$ cat src/rtl/roi_capture_ctrl.sv
// ============================================================================
//  roi_capture_ctrl
//  Sequences one frame of ROI buffer writes, then holds the buffer for the reader.
//  Revision 1.0
// ============================================================================
`default_nettype none

module roi_capture_ctrl #(
    parameter int unsigned H_ACTIVE = 320,
    parameter int unsigned V_ACTIVE = 240,
    parameter logic [23:0] TIMEOUT  = 24'd5_000_000
) (
    input  logic        iCLK,
    input  logic        iRST,
    input  logic        iArm,
    input  logic        iFVAL,
    input  logic        iDVAL,
    input  logic        iRelease,
    output logic        oWrEn,
    output logic [7:0]  oRow,
    output logic [8:0]  oCol,
    output logic        oStart,
    output logic        oDone,
    output logic        oFrameReady,
    output logic        oBusy,
    output logic        oError,
    output logic [16:0] oPixCount
);

    localparam logic [2:0] S_IDLE     = 3'd0;
    localparam logic [2:0] S_WAIT_SOF = 3'd1;
    localparam logic [2:0] S_CAPTURE  = 3'd2;
    localparam logic [2:0] S_DONE     = 3'd3;
    localparam logic [2:0] S_HOLD     = 3'd4;

    localparam logic [16:0] C_TOTAL    = 17'(H_ACTIVE * V_ACTIVE);
    localparam logic [8:0]  C_COL_LAST = 9'(H_ACTIVE - 1);

    logic [2:0]  state_q, state_d;
    logic        fval_q;
    logic [7:0]  row_q, row_d;
    logic [8:0]  col_q, col_d;
    logic [16:0] pix_q, pix_d;
    logic        err_q, err_d;
    logic [23:0] tmo_q, tmo_d;

    logic sof, eof, full, wr_window, wq, overrun;

    assign sof  = iFVAL & ~fval_q;
    assign eof  = ~iFVAL & fval_q;
    assign full = (pix_q == C_TOTAL);

    // The SOF cycle itself is writable so the first pixel lands at (0,0).
    assign wr_window = (state_q == S_CAPTURE) | ((state_q == S_WAIT_SOF) & sof);
    assign wq        = wr_window & iFVAL & iDVAL & ~full;
    assign overrun   = wr_window & iFVAL & iDVAL & full;

    always_comb begin
        state_d = state_q;
        row_d   = row_q;
        col_d   = col_q;
        pix_d   = pix_q;
        err_d   = err_q;
        tmo_d   = tmo_q;

        case (state_q)
            S_IDLE: begin
                if (iArm) begin
                    state_d = S_WAIT_SOF;
                    err_d   = 1'b0;
                    pix_d   = '0;
                    row_d   = '0;
                    col_d   = '0;
                    tmo_d   = '0;
                end
            end
            S_WAIT_SOF: begin
                if (sof) begin
                    state_d = S_CAPTURE;
                end else if (tmo_q == TIMEOUT - 24'd1) begin
                    state_d = S_IDLE;
                    err_d   = 1'b1;
                end else begin
                    tmo_d = tmo_q + 24'd1;
                end
            end
            S_CAPTURE: begin
                if (eof) begin
                    state_d = S_DONE;
                    if (pix_q != C_TOTAL) begin
                        err_d = 1'b1;
                    end
                end
            end
            S_DONE: begin
                state_d = S_HOLD;
            end
            S_HOLD: begin
                if (iRelease) begin
                    state_d = S_IDLE;
                end
            end
            default: begin
                state_d = S_IDLE;
            end
        endcase

        // wq only fires in WAIT_SOF/CAPTURE, so it never collides with the IDLE clear.
        if (wq) begin
            pix_d = pix_q + 17'd1;
            if (col_q == C_COL_LAST) begin
                col_d = '0;
                row_d = row_q + 8'd1;
            end else begin
                col_d = col_q + 9'd1;
            end
        end

        if (overrun) begin
            err_d = 1'b1;
        end
    end

    always_ff @(posedge iCLK or negedge iRST) begin
        if (!iRST) begin
            state_q <= S_IDLE;
            fval_q  <= 1'b0;
            row_q   <= '0;
            col_q   <= '0;
            pix_q   <= '0;
            err_q   <= 1'b0;
            tmo_q   <= '0;
        end else begin
            state_q <= state_d;
            fval_q  <= iFVAL;
            row_q   <= row_d;
            col_q   <= col_d;
            pix_q   <= pix_d;
            err_q   <= err_d;
            tmo_q   <= tmo_d;
        end
    end

    assign oWrEn       = wq;
    assign oRow        = row_q;
    assign oCol        = col_q;
    assign oPixCount   = pix_q;
    assign oError      = err_q;
    assign oStart      = (state_q == S_CAPTURE);
    assign oDone       = (state_q == S_DONE);
    assign oFrameReady = (state_q == S_HOLD);
    assign oBusy       = (state_q != S_IDLE);

endmodule

`default_nettype wire

$ cat config.mk
export PLATFORM = ihp-sg13g2
export DESIGN_NAME = roi_capture_ctrl
export DESIGN_NICKNAME = d
export VERILOG_FILES = /design/src/rtl/roi_capture_ctrl.sv
export SDC_FILE = /design/constraint.sdc
export NUM_CORES = 1
export LEC_CHECK = 0
export BUFFER_PORTS_ARGS = -buffer_cell sg13g2_buf_1
export CORE_MARGIN = 35
export CORE_UTILIZATION = 45
export DETAILED_ROUTE_END_ITERATION = 8
export PLACE_DENSITY = 0.61
export SLEW_MARGIN = 15
export SYNTH_ARGS = -nofsm -noshare
export SYNTH_HDL_FRONTEND = slang
export SYNTH_SLANG_ARGS = --single-unit
$ cat constraint.sdc
create_clock -name iCLK -period 1.6 [get_ports iCLK]
set_clock_uncertainty 0.1 [all_clocks]
set_input_delay 0.24 -clock iCLK [delete_from_list [all_inputs] [get_ports iCLK]]
set_output_delay 0.24 -clock iCLK [all_outputs]
set_load 0.01 [all_outputs]
==> results.sh, run 1 <==
export IMPL_cap_viol_max_count=0
export IMPL_clk_pin_slew_ns=0.03
export IMPL_vias=3856
export IMPL_drive_gt1_share_pct=10.4
export IMPL_layout_commonest_cell="buf_1"
export IMPL_grt_pass1_vias=3890
export IMPL_min_path_type="in -> reg"
export IMPL_synth_top_area_share_pct=41.5
export IMPL_place_inst=545
export IMPL_violations="max-fanout violations"
export IMPL_rsz0062_at_grt="false"
export IMPL_taps=0
export IMPL_synth_nets=478
export IMPL_track_usage_pct=5.60
export IMPL_leakage_nw=505
export IMPL_wl_mm=16.4
export IMPL_ant_nets=0
export IMPL_finalSetupTns_ns=0
export IMPL_placed_cell_area_um2=7980
export IMPL_cts_tree="built"
export IMPL_timing_final_hold_violations=0
export IMPL_port_buffers=45
export IMPL_fin_crit_ns=1.52
export IMPL_syn_area_um2=7440
export IMPL_wl_metal2_mm=8.29
export IMPL_max_freq_ghz=0.658
export IMPL_cts_max_level=4
export IMPL_die_area_um2=39400
export IMPL_arrival_ns=1.18
export IMPL_die_w_um=199
export IMPL_max_stage_delay_ns=0.25
export IMPL_instances_no_fill=570
export IMPL_drc=0
export IMPL_finalMaxSlewViolations=0
export IMPL_crit_required_ns=1.26
export IMPL_peakVddDrop_uv=9190
export IMPL_critPathLaunchType="register"
export IMPL_worstSkewPairLatency_ns=0.34
export IMPL_final_cell_mix="101 x buf_1, 59 x dfrbpq_1, 45 x nor2_1, 41 x inv_1, 35 x mux2_1"
export IMPL_grt_pass1_wl_mm=25.3
export IMPL_power_density_nw_per_um2=531
export IMPL_fin_nets=577
export IMPL_avgSynthCellArea_um2=15.8
export IMPL_gp_congestion=0.498
export IMPL_antenna_found_initial=0
export IMPL_area_delta_synth_final_pct=14.0
export IMPL_vias_per_cell=6.76
export IMPL_crit_slowest_cell="dfrbpq_1"
export IMPL_synth_area_top_cells="dfrbpq_1 41%, mux2_1 8.5%, nor4_1 4.8%"
export IMPL_wl_metal4_um=420
export IMPL_ios=46
export IMPL_synth_seq_cells=63
export IMPL_overflow=0
export IMPL_ys_warn_count=1
export IMPL_rows=33
export IMPL_slew_headroom_pct=88.9
export IMPL_netlist_instances=472
export IMPL_diodes=0
export IMPL_coreArea_um2=16000
export IMPL_first_iter_violations=233
export IMPL_grt_max_degree=17
export IMPL_wl_per_cell_um=28.8
export IMPL_end_kind="output pin"
export IMPL_synth_cell_types=32
export IMPL_crit_chain="nor2b_2, a21o_1, nand2_2, nor2_2, buf_1"
export IMPL_firstDrtPassIters=4
export IMPL_clock_sinks=63
export IMPL_period_share_pct=95.0
export IMPL_cts_buffers=17
export IMPL_die_h_um=199
export IMPL_power_w=0.00450
export IMPL_setup_viol=0
export IMPL_dr_wl_metal3_mm=7.67
export IMPL_ctsRootBufferMaster="buf_4"
export IMPL_status="complete, but fails checks"
export IMPL_dpl_hpwl_mm=12.6
export IMPL_fin_area_um2=8480
export IMPL_synth_top_cell_by_area="dfrbpq_1"
export IMPL_max_clock_path_buffers=2
export IMPL_path_max_fanout=7
export IMPL_worst_slew_pin_slew_ns=0.279
export IMPL_critPathKind="reg -> out"
export IMPL_ys_seq_area_share_pct=41.5
export IMPL_fanout_violations=1
export IMPL_start_util_pct=46.5
-- power by group --
group	total (W)	internal (W)	switching, W
clock network	0.00121	0.000755	0.000457
registers	0.00239	0.00230	0.0000893
logic	0.000897	0.000332	0.000565
total	0.00450	0.00339	0.00111
-- sequential cells by signal, indices dropped and copies added (netlist names) --
signal     count
fval_q         1
oError         1
oRow           8
tmo_q         24
state_q        3
oPixCount     17
oCol           9
-- path summary, 6_finish.rpt --
path | startpoint | end | slack (ns) | cells after the start
max | state_q[0] | oWrEn | 0.08 | 5
min | iDVAL | oPixCount[15] | 0.17 | 5
max reg2reg | oPixCount[1] | oPixCount[16] | 0.09 | 5
min reg2reg | state_q[2] | state_q[1] | 0.24 | 1
max in group asynchronous | iRST | oPixCount[15] | 0.90 | 2
min in group asynchronous | iRST | oCol[3] | 0.20 | 1
-- through the flow --
step	utilization, %	setup WS (ns)	hold slack, ns
after floorplan	-	0.260	0.172
after global placement	49.9	0.0892	0.212
after detailed placement	49.9	0.0775	0.205
after CTS	52.8	0.0122	0.159
after global routing	53.0	0.000719	0.172
final	53.0	0.0793	0.167
-- cell families after synthesis --
family | after synthesis | share of synthesized area [%]
multiplexers | 35 | 8.53
AO/OA/AOI/OAI | 39 | 6.51
buffers and inverters | 78 | 7.63
XOR/XNOR | 4 | 0.780
AND/OR/NAND/NOR | 253 | 35.1
flip-flops | 63 | 41.5
-- repair_timing --
| item | 4_1_cts | 5_1_grt |
|---|---|---|
| pin swaps | 2 | 3 |
| endpoints found under the hold margin | 2 | 0 |
| resized for setup | 4 | 7 |
| hold buffers | 2 | 0 |
| setup buffers | 2 | 3 |
| endpoints found under the setup margin | 3 | 10 |
-- synthesized netlist by cell type --
| master | count |
|---|---|
| dfrbpq_1 | 63 |
| nor2_1 | 46 |
| inv_1 | 40 |
| mux2_1 | 35 |
| nor4_1 | 33 |
| and2_1 | 23 |
| buf_2 | 21 |
| nand2_1 | 20 |
| a221oi_1 | 19 |
| or3_1 | 19 |
| nand3_1 | 18 |
| nand4_1 | 18 |
| and4_1 | 17 |
| nor3_1 | 13 |
| buf_1 | 12 |
| and3_1 | 9 |
| o21ai_1 | 7 |
| nand2b_1 | 6 |
| nor4_2 | 6 |
| a21o_1 | 5 |
| a21oi_1 | 5 |
| buf_4 | 5 |
| nor2b_1 | 5 |
| nor3_2 | 5 |
| nand3b_1 | 4 |
| nor2_2 | 4 |
| or2_1 | 4 |
| xnor2_1 | 4 |
| a22oi_1 | 2 |
| or4_1 | 2 |
| a21oi_2 | 1 |
| nand2_2 | 1 |
-- critical path, delay by kind of cell, from the launching register on --
family	cells	cell delay, ns
AOI/OAI and AO/OA	1	0.15
DFF	1	0.25
buffers and inverters	1	0.11
and+or+nand+nor	3	0.34
-- final cells by class --
type	instances	area [um^2]
Timing Repair Buffer	118	962
Sequential cell	63	3090
Clock buffer	17	392
Multi-Input combinational cell	331	3810
Inverter	40	218
Fill cell	928	7510
Clock inverter	1	5.44
-- layer usage --
layer | global-route usage, % | part of all wire, % | vias to the layer above
Metal4 | 0 | 2.6 | 2
Metal3 | 9.49 | 47 | 102
Metal5 | 0 | 0.061 | -
Metal2 | 13.3 | 51 | 1804
Metal1 | - | - | 1948
Power figures use the tool's default switching activity.
==> run 2, diff against run 1 <==
--- a/config.mk
+++ b/config.mk
@@ -7,9 +7,10 @@
 export LEC_CHECK = 0
 export BUFFER_PORTS_ARGS = -buffer_cell sg13g2_buf_1
 export CORE_MARGIN = 35
-export CORE_UTILIZATION = 45
+export CORE_UTILIZATION = 43
+export CTS_BUF_LIST = sg13g2_buf_2
 export DETAILED_ROUTE_END_ITERATION = 8
-export PLACE_DENSITY = 0.61
+export PLACE_DENSITY = 0.59
 export SLEW_MARGIN = 15
 export SYNTH_ARGS = -nofsm -noshare
 export SYNTH_HDL_FRONTEND = slang
==> results.sh, run 2 (synthesized netlist as in run 1, its figures left out) <==
export IMPL_status="complete, but fails checks"
export IMPL_violations="max-fanout violations"
export IMPL_min_path_type="in -> async"
export IMPL_cts_max_level=4
export IMPL_grt_pass1_vias=3870
export IMPL_ctsRootBufferMaster="buf_2"
export IMPL_wl_per_cell_um=27.8
export IMPL_critPathKind="in -> reg"
export IMPL_timing_final_hold_violations=0
export IMPL_finish_utilization_pct=49.8
export IMPL_drive_gt1_share_pct=12.0
export IMPL_holdWs_ns=0.178
export IMPL_crit_required_ns=1.71
export IMPL_ff2ff_path_depth=6
export IMPL_firstDrtPassIters=4
export IMPL_worst_slew_pin_slew_ns=0.243
export IMPL_cts_buffers=17
export IMPL_cap_viol_max_count=0
export IMPL_max_stage_delay_ns=0.36
export IMPL_max_clock_path_buffers=2
export IMPL_area_delta_synth_final_pct=12.8
export IMPL_die_area_um2=40600
export IMPL_setup_viol=0
export IMPL_fin_nets=592
export IMPL_ios=46
export IMPL_layout_commonest_cell="buf_1"
export IMPL_antenna_found_initial=0
export IMPL_path_max_fanout=8
export IMPL_slew_headroom_pct=90.3
export IMPL_regToRegEndpoint="tmo_q[19]"
export IMPL_finalMaxSlewViolations=0
export IMPL_end_kind="register"
export IMPL_cp_top_family="simple AND/OR/NAND/NOR gates"
export IMPL_start_util_pct=44.2
export IMPL_port_buffers=45
export IMPL_crit_end="tmo_q[14]"
export IMPL_rows=34
export IMPL_coreArea_um2=16800
export IMPL_grt_max_degree=17
export IMPL_final_cell_mix="111 x buf_1, 55 x dfrbpq_1, 45 x nor2_1, 41 x inv_1, 35 x mux2_1"
export IMPL_period_share_pct=95.6
export IMPL_drc=0
export IMPL_crit_chain="dlygate4sd3_1, buf_1, nor2b_1, nor2_1, nand2_1, buf_1, nor4_1, mux2_1"
export IMPL_power_w=0.00389
export IMPL_vias_per_cell=6.58
export IMPL_die_h_um=202
export IMPL_critPathLaunchType="primary input"
export IMPL_clock_sinks=63
export IMPL_clk_pin_slew_ns=0.05
export IMPL_first_iter_violations=143
export IMPL_die_w_um=202
export IMPL_diodes=0
export IMPL_power_density_nw_per_um2=463
export IMPL_fin_crit_ns=1.53
export IMPL_cp_num_cells=8
export IMPL_leakage_nw=558
export IMPL_rsz0062_at_grt="true"
export IMPL_arrival_ns=1.64
export IMPL_max_freq_ghz=0.654
export IMPL_cp_startpoint="iFVAL"
export IMPL_cts_tree="built"
export IMPL_peakVddDrop_uv=5400
export IMPL_r2r_slack_ns=0.11
export IMPL_regMostFlops="tmo_q"
export IMPL_worstSkewPairLatency_ns=0.33
export IMPL_largest_reg_flops=24
export IMPL_track_usage_pct=5.47
export IMPL_grt_pass1_wl_mm=25.4
export IMPL_overflow=0
export IMPL_worst_path_buf_inv=3
export IMPL_gp_congestion=0.518
export IMPL_fanout_violations=1
export IMPL_crit_slowest_cell="dlygate4sd3_1"
export IMPL_dpl_hpwl_mm=12.7
export IMPL_wl_mm=16.3
export IMPL_taps=0
export IMPL_path_common_cell="buf_1"
export IMPL_rr_startpoint="tmo_q[0]"
export IMPL_vias=3849
export IMPL_ant_nets=0
## run 2: cell count changes in the layout (fill, tap and decap cells not counted), sizes merged
| cell | before | now |
|---|---|---|
| buf | 133 | 148 |
## run 2: through the flow
| stage | area, um^2 | cells | setup slack (ns) | setup TNS (ns) |
|---|---|---|---|---|
| after CTS | 8250 | 574 | 0.00470 | 0 |
| after global placement | 8030 | 552 | 0.135 | 0 |
| final | 8400 | 585 | 0.0703 | 0 |
| after floorplan | 7440 | 472 | 0.260 | 0 |
| after global routing | 8400 | 585 | -0.00415 | -0.00415 |
| after detailed placement | 8030 | 552 | 0.0962 | 0 |
## run 2: worst min-delay path by stage
stage               startpoint            end  depth (start not counted)
floorplan                iFVAL         fval_q                          0
global placement    state_q[2]     state_q[1]                          1
detailed placement  state_q[2]     state_q[1]                          1
CTS                   iRelease     state_q[2]                          3
global route             iDVAL  oPixCount[15]                          5
finish                    iRST     state_q[2]                          1
## run 2: routing by layer
metal,global-route usage [%],wire (um),up-vias
Metal1,-,-,1971
Metal2,12.8,7840,1771
Metal3,9.34,7830,107
Metal4,0.0658,589,0
Metal5,0,0,-
## run 2: what timing repair did
item,in CTS,in global routing
resized for setup,8,13
hold buffers,1,1
endpoints found under the hold margin,1,1
pin swaps,1,6
setup endpoints to repair,1,17
setup buffers,3,10
## run 2: area by class of cell
cell class | count | area, um^2
clock buffer | 17 | 154
sequential | 63 | 3100
clock inverter | 1 | 5.44
timing repair buffer | 133 | 1080
inverter | 40 | 218
fill | 1006 | 8450
multi-input combinational | 331 | 3840
## run 2: where the power goes
part           total, W  switching, W  internal [W]
clock network  0.000569      0.000361      0.000208
registers       0.00238     0.0000884       0.00229
logic          0.000940      0.000578      0.000362
==> run 3, diff against run 2 <==
--- a/config.mk
+++ b/config.mk
@@ -6,6 +6,7 @@
 export NUM_CORES = 1
 export LEC_CHECK = 0
 export BUFFER_PORTS_ARGS = -buffer_cell sg13g2_buf_1
+export CORE_ASPECT_RATIO = 1.4
 export CORE_MARGIN = 35
 export CORE_UTILIZATION = 43
 export CTS_BUF_LIST = sg13g2_buf_2
==> results.sh, run 3 (synthesized netlist as in run 1, its figures left out) <==
export IMPL_status="complete, but fails checks"
export IMPL_violations="max-fanout violations"
export IMPL_crit_end="tmo_q[5]"
export IMPL_placed_cell_area_um2=8060
export IMPL_crit_required_ns=1.71
export IMPL_fin_area_um2=8360
export IMPL_cts_max_level=4
export IMPL_diodes=0
export IMPL_clock_sinks=63
export IMPL_cts_tree="built"
export IMPL_cp_startpoint="iFVAL"
export IMPL_worst_slack_ns=0.0779
export IMPL_cp_num_cells=8
export IMPL_min_path_type="in -> async"
export IMPL_finish_utilization_pct=49.9
export IMPL_fillerInstances=1012
export IMPL_antenna_found_initial=0
export IMPL_grt_pass1_wl_mm=25.3
export IMPL_max_clock_path_buffers=2
export IMPL_taps=0
export IMPL_track_usage_pct=5.39
export IMPL_worst_path_buf_inv=3
export IMPL_max_stage_delay_ns=0.36
export IMPL_cp_top_family="buffers and inverters"
export IMPL_overflow=0
export IMPL_die_area_um2=40900
export IMPL_crit_slowest_cell="dlygate4sd3_1"
export IMPL_start_util_pct=44.4
export IMPL_critPathKind="in -> reg"
export IMPL_path_max_fanout=8
export IMPL_ios=46
export IMPL_fanout_violations=1
export IMPL_path_common_cell="buf_1"
export IMPL_worst_slew_pin_slew_ns=0.272
export IMPL_clk_pin_slew_ns=0.05
export IMPL_fin_nets=588
export IMPL_ff2ff_path_depth=5
export IMPL_arrival_ns=1.63
export IMPL_firstDrtPassIters=4
export IMPL_worstSkewPairLatency_ns=0.33
export IMPL_die_h_um=226
export IMPL_dpl_hpwl_mm=13.0
export IMPL_grt_pass1_vias=3784
export IMPL_vias=3882
export IMPL_area_delta_synth_final_pct=12.4
export IMPL_final_cell_mix="111 x buf_1, 57 x dfrbpq_1, 46 x nor2_1, 40 x inv_1, 35 x mux2_1"
export IMPL_regMostFlops="tmo_q"
export IMPL_die_w_um=181
export IMPL_rr_startpoint="oPixCount[3]"
export IMPL_cap_viol_max_count=0
export IMPL_period_share_pct=95.1
export IMPL_vias_per_cell=6.68
export IMPL_power_density_nw_per_um2=462
export IMPL_r2r_slack_ns=0.09
export IMPL_wl_per_cell_um=28.6
export IMPL_ctsRootBufferMaster="buf_2"
export IMPL_largest_reg_flops=24
export IMPL_leakage_nw=550
export IMPL_regToRegEndpoint="oPixCount[16]"
export IMPL_port_buffers=45
export IMPL_crit_chain="dlygate4sd3_1, buf_1, nor2b_1, nor2_1, nand2_1, buf_1, nor4_1, mux2_1"
export IMPL_drc=0
export IMPL_end_kind="register"
export IMPL_max_freq_ghz=0.657
export IMPL_coreArea_um2=16800
export IMPL_critPathLaunchType="primary input"
export IMPL_timing_final_hold_violations=0
export IMPL_cts_buffers=17
export IMPL_place_ws_ns=0.103
export IMPL_finalMaxSlewViolations=0
export IMPL_rows=40
export IMPL_fin_crit_ns=1.52
export IMPL_gp_congestion=0.498
export IMPL_setup_viol=0
export IMPL_slew_headroom_pct=89.1
export IMPL_drive_gt1_share_pct=10.7
export IMPL_wl_mm=16.6
export IMPL_layout_commonest_cell="buf_1"
export IMPL_ant_nets=0
export IMPL_peakVddDrop_uv=5280
export IMPL_first_iter_violations=339
export IMPL_grt_max_degree=17
run 3: repair_timing:
item | 4_1_cts | 5_1_grt
setup buffers | 3 | 5
resized for setup | 3 | 11
pin swaps | 2 | 3
endpoints found under the setup margin | 1 | 14
hold buffers | 2 | 0
hold endpoints to repair | 2 | 0
run 3: layout make-up:
class / count / area [um^2] / share of cell area, %
Clock buffer: 17 / 154 / 1.84
Inverter: 40 / 220 / 2.63
Clock inverter: 1 / 5.44 / 0.0651
Sequential cell: 63 / 3100 / 37.0
Timing Repair Buffer: 129 / 1060 / 12.7
Multi-Input combinational cell: 331 / 3820 / 45.7
run 3: layer usage:
| metal | vias up | wire (um) | global-route usage, % |
|---|---|---|---|
| Metal5 | - | 58 | 0 |
| Metal4 | 5 | 668 | 0 |
| Metal3 | 117 | 6290 | 7.40 |
| Metal2 | 1795 | 9600 | 15.0 |
| Metal1 | 1965 | - | - |
run 3: metrics by stage:
step	setup TNS, ns	total power, W	cells	hold WS (ns)
after detailed placement	0	0.00330	553	0.226
after global placement	0	0.00329	553	0.224
after CTS	0	0.00387	576	0.206
final	0	0.00387	581	0.194
after global routing	-0.000952	0.00405	581	0.172
after floorplan	0	0.00294	472	0.172
run 3: how the worst min path moves through the flow:
stage	startpoint	end	slack, ns	cells past startpoint
global placement	state_q[2]	state_q[1]	0.22	1
global route	iRST	tmo_q[8]	0.17	1
CTS	iRST	tmo_q[8]	0.21	1
detailed placement	state_q[2]	state_q[1]	0.23	1
finish	iRST	tmo_q[8]	0.19	1
floorplan	iFVAL	fval_q	0.17	0
run 3: power breakdown:
part	internal [W]	switching, W
registers	0.00229	0.0000790
clock network	0.000208	0.000363
logic	0.000339	0.000585
